==> config.mk <==
export PLATFORM = ihp-sg13g2
export DESIGN_NAME = instr_fetch_stage
export DESIGN_NICKNAME = d
export VERILOG_FILES = /design/src/rtl/instr_fetch_stage.sv
export SDC_FILE = /design/constraint.sdc
export NUM_CORES = 1
export LEC_CHECK = 0
export CAP_MARGIN = 5
export CORE_AREA = 20 20 177 180
export DETAILED_ROUTE_END_ITERATION = 8
export DIE_AREA = 0 0 197 200
export DONT_BUFFER_PORTS = 1
export PLACE_DENSITY = 0.84
export SYNTH_ARGS = -nofsm -noshare
export SYNTH_HDL_FRONTEND = slang
export SYNTH_SLANG_ARGS = --single-unit
==> constraint.sdc <==
create_clock -name CLK -period 4.2 [get_ports CLK]
set_clock_uncertainty 0.05 [all_clocks]
set_input_delay 0.84 -clock CLK [delete_from_list [all_inputs] [get_ports CLK]]
set_output_delay 0.84 -clock CLK [all_outputs]
set_load 0.02 [all_outputs]
==> src/rtl/instr_fetch_stage.sv <==
// Instruction fetch stage: drives single-outstanding reads to instruction memory
// and presents the word as decoded fields in a registered IF/ID stage, with a one-entry skid buffer.
module instr_fetch_stage #(
  parameter logic [31:0] RESET_PC = 32'h0000_0000
) (
  input  logic        CLK,
  input  logic        Reset,
  output logic        imem_req,
  output logic [31:0] imem_addr,
  input  logic        imem_ack,
  input  logic [31:0] imem_data,
  input  logic        stall,
  input  logic        flush,
  input  logic [31:0] flush_target,
  output logic        inst_valid,
  output logic [31:0] pc_out,
  output logic [5:0]  opCode,
  output logic [5:0]  funct,
  output logic [4:0]  rs,
  output logic [4:0]  rt,
  output logic [4:0]  rd,
  output logic [31:0] imm32,
  output logic [1:0]  fsmState
);

  localparam logic [1:0] IDLE  = 2'd0;
  localparam logic [1:0] FETCH = 2'd1;
  localparam logic [1:0] HOLD  = 2'd2;

  logic [1:0]  state;
  logic [31:0] pc;
  logic [31:0] instrReg;
  logic [31:0] pcOutReg;
  logic        instValidReg;
  logic [31:0] skidData;
  logic [31:0] skidPc;
  logic        skidValid;

  // Memory handshake: imem_req stays high with imem_addr stable until the cycle
  // imem_ack=1 returns imem_data; that edge completes the request. Never more than one open.
  assign imem_req  = (state == FETCH);
  assign imem_addr = pc;
  assign fsmState  = state;

  always_ff @(posedge CLK or posedge Reset) begin
    if (Reset) begin
      state        <= IDLE;
      pc           <= {RESET_PC[31:2], 2'b00};
      instrReg     <= 32'h0;
      pcOutReg     <= 32'h0;
      instValidReg <= 1'b0;
      skidData     <= 32'h0;
      skidPc       <= 32'h0;
      skidValid    <= 1'b0;
    end else if (flush) begin
      // Redirect wins over everything, including an ack landing this cycle.
      state        <= FETCH;
      pc           <= {flush_target[31:2], 2'b00};
      instValidReg <= 1'b0;
      skidValid    <= 1'b0;
    end else begin
      case (state)
        IDLE: state <= FETCH;
        FETCH: begin
          if (imem_ack && !stall) begin
            instrReg     <= imem_data;
            pcOutReg     <= pc;
            instValidReg <= 1'b1;
            pc           <= pc + 32'd4;
          end else if (imem_ack && stall) begin
            skidData  <= imem_data;
            skidPc    <= pc;
            skidValid <= 1'b1;
            pc        <= pc + 32'd4;
            state     <= HOLD;
          end else if (!stall) begin
            instValidReg <= 1'b0;
          end
        end
        HOLD: begin
          if (!stall) begin
            instrReg     <= skidData;
            pcOutReg     <= skidPc;
            instValidReg <= skidValid;
            skidValid    <= 1'b0;
            state        <= FETCH;
          end
        end
        default: state <= IDLE;
      endcase
    end
  end

  assign inst_valid = instValidReg;
  assign pc_out     = pcOutReg;
  assign opCode     = instrReg[31:26];
  assign rs         = instrReg[25:21];
  assign rt         = instrReg[20:16];
  assign rd         = instrReg[15:11];
  assign funct      = instrReg[5:0];
  assign imm32      = {{16{instrReg[15]}}, instrReg[15:0]};

endmodule
# ---- Yosys cells after proc, flatten, opt, wreduce, memory -nomap -nowiden
# Index checks and enable logic that the tools add are counted.
dict set report classes {
  add_sub_neg 1
  eq_ne 9
  mux 25
  bitwise_logic 2
  reduce_logical 14
}
# cell n
set op_table {}
lappend op_table {{$mux 32} 8}
lappend op_table {{$pmux 32 s2} 2}
lappend op_table {{$add 32x3->32 const B} 1}
lappend op_table {{$reduce_and 4->1} 4}
lappend op_table {{$mux 1} 8}
lappend op_table {{$mux 2} 4}
lappend op_table {{$ne 3x3->1 const B} 2}
lappend op_table {{$pmux 2 s3} 1}
lappend op_table {{$reduce_bool 3->1} 2}
lappend op_table {{$ne 4x2->1 const B} 1}
lappend op_table {{$ne 4x4->1 const B} 1}
lappend op_table {{$pmux 1 s2} 2}
lappend op_table {{$reduce_bool 2->1} 2}
lappend op_table {{$ne 3x1->1 const B} 1}
lappend op_table {{$reduce_and 3->1} 1}
lappend op_table {{$eq 2x1->1 const B} 1}
lappend op_table {{$eq 2x2->1 const B} 1}
lappend op_table {{$logic_and 1x1->1} 2}
lappend op_table {{$logic_not 2->1} 1}
lappend op_table {{$ne 2x1->1 const B} 1}
lappend op_table {{$ne 2x2->1 const B} 1}
lappend op_table {{$not 1->1} 2}
lappend op_table {{$reduce_and 2->1} 1}
lappend op_table {{$logic_not 1->1} 1}
dict set report totals {
  reg_bits 164
  input_bits 69
  out_inout_bits 127
  elab_cells 59
}

# ---- Depth between registers and ports, before layout
# Gate-level depths: netlist of run 1.
dict set report logic_depth {
  ltp_word 5
  mapped_depth 8
  ltp_nobuf 5
}

# ---- Least setup slack after synthesis of run 1
# Ideal clock, no wire load.
dict set report synth_path {
  path_kind {input to register}
  from {input port imem_ack}
  to {register pc[29] (netlist: imem_addr[29])}
  setup_ns 0.117
  t_arrival_ns 1.678
  t_required_ns 4.033
  slack_ns 2.354
  cell_stages 7
  path_buffers 2
  cell_sequence {nand3b_1 buf_4 or4_1 buf_4 nor4_2 xor2_1 mux2_1}
}
dict set report synth_between {
  elab_chain_len 4
  elab_cells_between_ends 7
  classes_between {mux: 3; reduce/logical: 4}
}
# item line_no
set synth_lines {}
lappend synth_lines {{from (decl)} 10} ;# input logic imem_ack,
lappend synth_lines {{$logic_and 1x1->1} 65} ;# if (imem_ack && !stall) begin
lappend synth_lines {{$mux 32} 65}
lappend synth_lines {{$mux 32} 62} ;# case (state)
lappend synth_lines {{$mux 32} 55} ;# end else if (flush) begin
lappend synth_lines {{to (signal assigned)} 58} ;# pc <= {flush_target[31:2], 2'b00};
lappend synth_lines {{to (signal assigned)} 69} ;# pc <= pc + 32'd4;
lappend synth_lines {{to (signal assigned)} 74} ;# pc <= pc + 32'd4;
lappend synth_lines {{to (decl)} 31} ;# logic [31:0] pc;
# Parallel ways exist; a longest one is shown, timed or not. The select of a mux whose other input is x is not followed.
# A chain may end at the register's enable or synchronous reset.

# ---- Final worst setup path of run 1
dict set report layout_path {
  from {register instrReg[15]}
  to {output port imm32[18]}
}
# item line_no
set layout_rtl {}
lappend layout_rtl {{from (decl)} 32} ;# logic [31:0] instrReg;
lappend layout_rtl {{from (signal assigned)} 66} ;# instrReg <= imem_data;
lappend layout_rtl {{from (signal assigned)} 82} ;# instrReg <= skidData;
lappend layout_rtl {{to (decl)} 22} ;# output logic [31:0] imm32,
# No word-level cell between the ends.

==> load_flow_metrics.sql, run 1 <==
INSERT INTO impl_metrics (metric_group, metric, value, unit) VALUES
('cts', 'postCtsResizedCells', '0', ''),
('sta', 'final_critical_period', '2.14', 'ns'),
('placed_design', 'port_buffers', '0', ''),
('sta', 'timing_worst_slew_pin_value', '0.665', 'ns'),
('worst_setup_path', 'timing.critical_path.from_type', 'register', ''),
('global_route', 'antenna_found_initial', '0', ''),
('flow_run', 'cap_viol_max_count', '0', ''),
('cts', 'tritoncts.num_buffers', '49', ''),
('power', 'vdd_ir_drop_max', '0.00565', 'V'),
('global_route', 'track_usage', '8.99', '%'),
('drt', 'totalWireLength', '26100', 'um'),
('run_status', 'violations_in_the_final_reports', 'fanout limit', ''),
('synthesis', 'seq_area_frac_synth', '56.9', '%'),
('layout', 'syn2layout_area_growth', '9.87', '%'),
('worst_setup_path', 'critical_path.max_fanout', '8', ''),
('drt', 'detailedRoute.firstPassIterationCount', '4', ''),
('worst_setup_path', 'timing_worst_setup_path_type', 'reg2out', ''),
('cts', 'cts_setup_buffers', '0', ''),
('cts', 'holdBufCountCts', '0', ''),
('floorplanning', 'total_number_of_placement_rows', '41', ''),
('synthesis', 'syn_inst', '734', ''),
('layout', 'fill_cells', '1144', ''),
('floorplanning', 'initial_core_util', '56.1', '%'),
('drt', 'number_of_vias_after_detailed_routing', '5325', ''),
('floorplanning', 'die_outline_height', '200', 'um'),
('sta', 'fmax', '0.467', 'GHz'),
('drt', 'wire_per_inst', '33.4', 'um'),
('drt', 'drt_iter0_markers', '298', ''),
('cts', 'cts_sinks', '158', ''),
('drt', 'drtAntennaViolNets', '0', ''),
('sta', 'grt_setup_unrepaired', 'no', ''),
('floorplanning', 'core_area', '24300', 'um^2'),
('global_route', 'grt_max_degree', '65', ''),
('worst_setup_path', 'critical_path_required', '3.31', 'ns'),
('worst_setup_path', 'critical-path-max-stage-delay', '0.57', 'ns'),
('drt', 'remaining_drc_errors', '0', ''),
('global_route', 'metal3_usage', '14.2', '%'),
('sta', 'pins_over_their_fanout_limit', '1', ''),
('worst_setup_path', 'crit_path_cells', 'buf_1', ''),
('worst_setup_path', 'crit_slowest_cell', 'sg13g2_buf_1', ''),
('floorplanning', 'die_x', '197', 'um'),
('global_route', 'gr-usage-metal4', '0.0114', '%'),
('global_route', 'first_global_vias', '5380', ''),
('cts', 'worstSkewPairLatency', '0.37', 'ns'),
('sta', 'timing.max_slew.rel_slack', '73.5', '%'),
('cts', 'clk_transition_reported_paths', '0.02', 'ns'),
('synthesis', 'synth-seq-cells', '158', ''),
('cts', 'htree_levels', '5', ''),
('global_route', 'grt_busiest_layer', 'Metal2', ''),
('floorplanning', 'die_area', '39400', 'um^2'),
('synthesis', 'ys.warnings.count', '1', ''),
('worst_setup_path', 'worst_path_dominant_cell_family', 'buffers and inverters', ''),
('placed_design', 'place_congestion', '0.545', ''),
('cts', 'tritoncts', 'done', ''),
('global_route', 'grt_pass1_wl', '40200', 'um'),
('synthesis', 'dominantRegCellSynth', 'sg13g2_dfrbpq_1', ''),
('power', 'power_leakage', '695', 'nW'),
('power', 'power_per_cell_area', '306', 'nW/um^2'),
('placed_design', 'detailedPlacementHpwl', '20100', 'um'),
('synthesis', 'yosysUniqueCellTypes', '29', ''),
('sta', 'tns', '0', 'ns'),
('layout', 'share_of_final_layout_standard_cells_stronger_than_drive_strength_1', '7.56', '%'),
('sta', 'fin_crit_sh', '50.9', '%'),
('global_route', 'grt.overflow.total', '0', ''),
('worst_setup_path', 'cp.buffers_inverters', '1', ''),
('sta', 'setup_violations', '0', ''),
('synthesis', 'post_synth.cell_area_avg', '18.5', 'um^2'),
('run_status', 'status', 'complete, but fails checks', ''),
('layout', 'final_net_count', '849', ''),
('synthesis', 'synth.cell_area', '13600', 'um^2'),
('floorplanning', 'floorplan.io_pins', '196', ''),
('sta', 'final_hold_viol_count', '0', ''),
('cts', 'cts-root-buf', 'sg13g2_buf_8', ''),
('sta', 'timing.hold.ws', '0.266', 'ns'),
('drt', 'route.detailed.vias_per_inst', '6.83', ''),
('global_route', 'metal2_usage_in_global_routing', '22.8', '%'),
('worst_setup_path', 'arrival', '1.25', 'ns'),
('worst_setup_path', 'critical_path.endpoint_type', 'primary output', ''),
('sta', 'slew_viol_final', '0', ''),
('floorplanning', 'tapcell_cnt', '0', ''),
('cts', 'clk_path_buf_depth', '3', ''),
('layout', 'antenna_cells_inserted', '0', ''),
('worst_hold_path', 'min-delay-path-class', 'reg2reg', '');
## sequential cells by signal (all words and copies together), names as in the netlist
| signal | flops |
|---|---|
| instrReg | 32 |
| imem_addr | 30 |
| skidValid | 1 |
| inst_valid | 1 |
| pc_out | 30 |
| fsmState | 2 |
| skidPc | 30 |
| skidData | 32 |
## where the power goes
group | internal [mW] | switching (mW)
logic | 0.137 | 0.152
registers | 2.41 | 0.247
clock network | 1.13 | 0.491
total | 3.68 | 0.891
## cell usage after synthesis (5+ instances only)
| cell type | number | area [um^2] |
|---|---|---|
| sg13g2_dfrbpq_1 | 158 | 7740 |
| sg13g2_buf_1 | 62 | 450 |
| sg13g2_xor2_1 | 8 | 116 |
| sg13g2_o21ai_1 | 94 | 853 |
| sg13g2_inv_1 | 9 | 49.0 |
| sg13g2_nand2_1 | 104 | 755 |
| sg13g2_nand3_1 | 7 | 63.5 |
| sg13g2_mux2_1 | 63 | 1140 |
| sg13g2_a21oi_1 | 64 | 581 |
| sg13g2_buf_2 | 19 | 172 |
| sg13g2_buf_4 | 5 | 72.6 |
| sg13g2_xnor2_1 | 22 | 319 |
| sg13g2_nor2_1 | 16 | 116 |
| sg13g2_nor3_1 | 7 | 63.5 |
| sg13g2_nand4_1 | 5 | 54.4 |
| sg13g2_nor4_2 | 9 | 196 |
| sg13g2_and2_1 | 58 | 526 |
## path summary, 6_finish.rpt
kind | startpoint | end | slack, ns | cells after the start
min reg2reg | skidPc[10] | skidPc[10] | 0.27 | 1
min | skidPc[10] | skidPc[10] | 0.27 | 1
max in group asynchronous | Reset | skidPc[7] | 2.34 | 6
max reg2reg | fsmState[0] | pc_out[7] | 2.17 | 9
min in group asynchronous | Reset | instrReg[18] | 0.71 | 1
max | instrReg[15] | imm32[18] | 2.06 | 1
## layer usage
metal,vias up,routed length [um],part of all wire (%)
Metal1,2670,-,-
Metal2,2541,13700,52
Metal3,114,11800,45
Metal4,0,613,2.4
Metal5,-,0,0
## final cells by class
| type | instances | area [um^2] | area share, % |
|---|---|---|---|
| inverters | 9 | 49.0 | 0.328 |
| tie cells | 4 | 29.0 | 0.194 |
| clock inverters | 2 | 10.9 | 0.0728 |
| repair buffers | 82 | 595 | 3.98 |
| flip-flops and latches | 158 | 7740 | 51.8 |
| multi-input cells | 476 | 5020 | 33.6 |
| clock buffers | 49 | 1500 | 10.1 |
## metrics by stage
step | power [mW] | instances | setup slack, ns | instance area [um^2] | util (%)
2_1_floorplan | 2.90 | 737 | 0.413 | 13600 | -
3_3_place_gp | 2.94 | 729 | 1.69 | 13400 | 55.4
3_5_place_dp | 2.97 | 729 | 1.62 | 13400 | 55.4
4_1_cts | 4.59 | 780 | 2.02 | 14900 | 61.6
5_1_grt | 4.72 | 780 | 1.90 | 14900 | 61.6
6_report | 4.57 | 780 | 2.06 | 14900 | 61.6
## cells by family (layout without fill, tap and decap cells)
family / after synthesis / in the layout / synth area share [%]
AO/OA/AOI/OAI: 162 / 162 / 10.9
AND/OR/NAND/NOR: 221 / 221 / 14.4
other: 1 / 4 / 0.0533
buffers and inverters: 99 / 142 / 6.16
XOR/XNOR: 30 / 30 / 3.20
multiplexers: 63 / 63 / 8.40
flip-flops: 158 / 158 / 56.9
## placed cells by master, fill, tap and decap left out, drive strengths merged
cell,instances
inv,11
nand3,7
a22oi,1
o21ai,94
nand4,5
mux2,63
nand2b,3
and4,4
dfrbpq,158
a221oi,1
and2,58
xnor2,22
buf,131
a21oi,64
nand2,105
or4,3
xor2,8
tielo,4
nor4,10
nor2,16
a21o,2
nor2b,2
nand3b,1
nor3,7
No activity file was read; power rests on OpenSTA's default activity.
==> run 2, diff against run 1 <==
==> constraint.sdc (replaced) <==
create_clock -name CLK -period 2.2 [get_ports CLK]
set_clock_uncertainty 0.05 [all_clocks]
set_input_delay 0.44 -clock CLK [delete_from_list [all_inputs] [get_ports CLK]]
set_output_delay 0.44 -clock CLK [all_outputs]
set_load 0.02 [all_outputs]
==> load_flow_metrics.sql, run 2 (same netlist as run 1, synthesis figures left out) <==
INSERT INTO impl_metrics (metric_group, metric, value, unit) VALUES
('run_status', 'status', 'complete, but fails checks', ''),
('global_route', 'grt.overflow.total', '0', ''),
('global_route', 'grt_max_degree', '65', ''),
('power', 'vdd_ir_drop_max', '0.00763', 'V'),
('sta', 'slew_viol_final', '0', ''),
('global_route', 'antenna_found_initial', '0', ''),
('drt', 'route.detailed.vias_per_inst', '6.65', ''),
('layout', 'layout_common_cells', 'sg13g2_dfrbpq_1, sg13g2_nand2_1, sg13g2_o21ai_1', ''),
('power', 'clkPwrFrac', '35.3', '%'),
('cts', 'holdBufCountCts', '0', ''),
('sta', 'pins_over_their_fanout_limit', '1', ''),
('worst_setup_path', 'critical_path.max_fanout', '7', ''),
('cts', 'clk_transition_reported_paths', '0.03', 'ns'),
('sta', 'fmax', '0.571', 'GHz'),
('power', 'p_int', '7.03', 'mW'),
('layout', 'area_used_by_multi_input_combinational_logic', '5020', 'um^2'),
('floorplanning', 'floorplan.io_pins', '196', ''),
('sta', 'final_critical_period', '1.75', 'ns'),
('layout', 'share_of_final_layout_standard_cells_stronger_than_drive_strength_1', '8.89', '%'),
('layout', 'layout.area.seq', '7740', 'um^2'),
('sta', 'timing.max_slew.rel_slack', '84.8', '%'),
('floorplanning', 'die_area', '39400', 'um^2'),
('layout', 'post_layout_nonfiller_instances', '787', ''),
('worst_hold_path', 'min-delay-path-class', 'in2reg', ''),
('power', 'register_share_of_total_power', '58.2', '%'),
('cts', 'tritoncts.num_buffers', '49', ''),
('power', 'power_per_cell_area', '579', 'nW/um^2'),
('placed_design', 'place_inst', '736', ''),
('layout', 'mostFrequentLayoutCell', 'sg13g2_dfrbpq_1', ''),
('floorplanning', 'die_outline_height', '200', 'um'),
('flow_run', 'cap_viol_max_count', '0', ''),
('power', 'comb_power_share', '6.5', '%'),
('drt', 'detailedRoute.firstPassIterationCount', '4', ''),
('floorplanning', 'core_area', '24300', 'um^2'),
('cts', 'htree_levels', '5', ''),
('drt', 'totalWireLength', '26100', 'um'),
('placed_design', 'place_congestion', '0.547', ''),
('cts', 'tritoncts', 'done', ''),
('placed_design', 'port_buffers', '0', ''),
('cts', 'cts_sinks', '158', ''),
('layout', 'largest_registers', 'instrReg: 32 flops, skidData: 32 flops', ''),
('drt', 'drtAntennaViolNets', '0', ''),
('sta', 'tns', '0', 'ns'),
('layout', 'fill_cells', '1161', ''),
('worst_setup_path', 'critical_path_required', '2.39', 'ns'),
('power', 'netSwitchingFraction', '19.4', '%'),
('floorplanning', 'initial_core_util', '56.1', '%'),
('worst_setup_path', 'critical_path.endpoint_type', 'register', ''),
('sta', 'final_hold_viol_count', '0', ''),
('worst_setup_path', 'timing.critical_path.from_type', 'register', ''),
('cts', 'clk_path_buf_depth', '3', ''),
('sta', 'timing_worst_slew_pin_value', '0.382', 'ns'),
('sta', 'setup_violations', '0', ''),
('global_route', 'track_usage', '8.88', '%'),
('drt', 'remaining_drc_errors', '0', ''),
('cts', 'cts_setup_buffers', '0', ''),
('run_status', 'violations_in_the_final_reports', 'fanout limit', ''),
('drt', 'drt_iter0_markers', '248', ''),
('layout', 'syn2layout_area_growth', '10.8', '%'),
('worst_setup_path', 'arrival', '1.94', 'ns'),
('drt', 'wire_per_inst', '33.2', 'um'),
('power', 'power_leakage', '684', 'nW'),
('layout', 'antenna_cells_inserted', '0', ''),
('cts', 'cts-root-buf', 'sg13g2_buf_8', ''),
('floorplanning', 'total_number_of_placement_rows', '41', ''),
('drt', 'number_of_vias_after_detailed_routing', '5237', ''),
('cts', 'worstSkewPairLatency', '0.37', 'ns'),
('floorplanning', 'tapcell_cnt', '0', ''),
('global_route', 'grt_pass1_wl', '39900', 'um'),
('global_route', 'first_global_vias', '5409', ''),
('sta', 'fin_crit_sh', '79.6', '%'),
('layout', 'final_net_count', '856', ''),
('floorplanning', 'die_x', '197', 'um'),
('cts', 'postCtsResizedCells', '0', ''),
('worst_setup_path', 'timing_worst_setup_path_type', 'reg2reg', ''),
('power', 'switchingPower', '1.69', 'mW'),
('placed_design', 'detailedPlacementHpwl', '20200', 'um'),
('sta', 'grt_setup_unrepaired', 'no', '');
-- run 2: final timing paths --
| check | startpoint | endpoint | slack, ns | cells past startpoint |
|---|---|---|---|---|
| setup / recovery | imem_addr[3] | imem_addr[16] | 0.45 | 6 |
| hold / removal | flush | skidValid | 0.12 | 1 |
| setup reg to reg | imem_addr[3] | imem_addr[16] | 0.45 | 6 |
| hold reg to reg | skidPc[4] | skidPc[4] | 0.27 | 1 |
| max in group asynchronous | Reset | instrReg[2] | 1.22 | 4 |
| min in group asynchronous | Reset | pc_out[28] | 0.41 | 2 |
-- run 2: layout make-up --
cell class	count	share of cell area, %
tie	4	0.193
clock inverter	2	0.0722
inverter	9	0.337
multi-input combinational	476	33.3
clock buffer	49	9.98
sequential	158	51.3
timing repair buffer	89	4.80
-- run 2: per-layer routing --
layer	part of all wire, %	wire length, um	GRT usage [%]	vias to the layer above
Metal4	2.1	561	0	0
Metal2	53	13900	22.5	2464
Metal1	-	-	-	2688
Metal5	0	0	0	-
Metal3	45	11700	14.0	85
-- run 2: per-stage QoR --
step	utilization (%)	total power, mW	hold slack (ns)	setup slack, ns	cell area [um^2]
2_1_floorplan	-	5.51	0.248	0.131	13600
3_3_place_gp	55.9	5.62	0.257	0.394	13600
3_5_place_dp	55.9	5.68	0.259	0.343	13600
4_1_cts	62.2	8.78	0.101	0.418	15100
5_1_grt	62.2	9.01	0.0989	0.293	15100
6_report	62.2	8.73	0.116	0.449	15100
-- run 2: worst max-delay path, cell delays in order, from the launching register on --
cell	delay (ns)
sg13g2_dfrbpq_1	0.32
sg13g2_nand4_1	0.40
sg13g2_or4_1	0.36
sg13g2_buf_1	0.16
sg13g2_nor3_1	0.13
sg13g2_xnor2_1	0.11
sg13g2_o21ai_1	0.09
-- run 2: power groups by stage --
stage / clock network, mW / logic [mW] / registers (mW)
floorplan: 0 / 0.542 / 4.96
global placement: 0 / 0.526 / 5.09
detailed placement: 0 / 0.558 / 5.12
CTS: 3.12 / 0.567 / 5.09
global route: 3.24 / 0.629 / 5.13
finish: 3.08 / 0.566 / 5.08
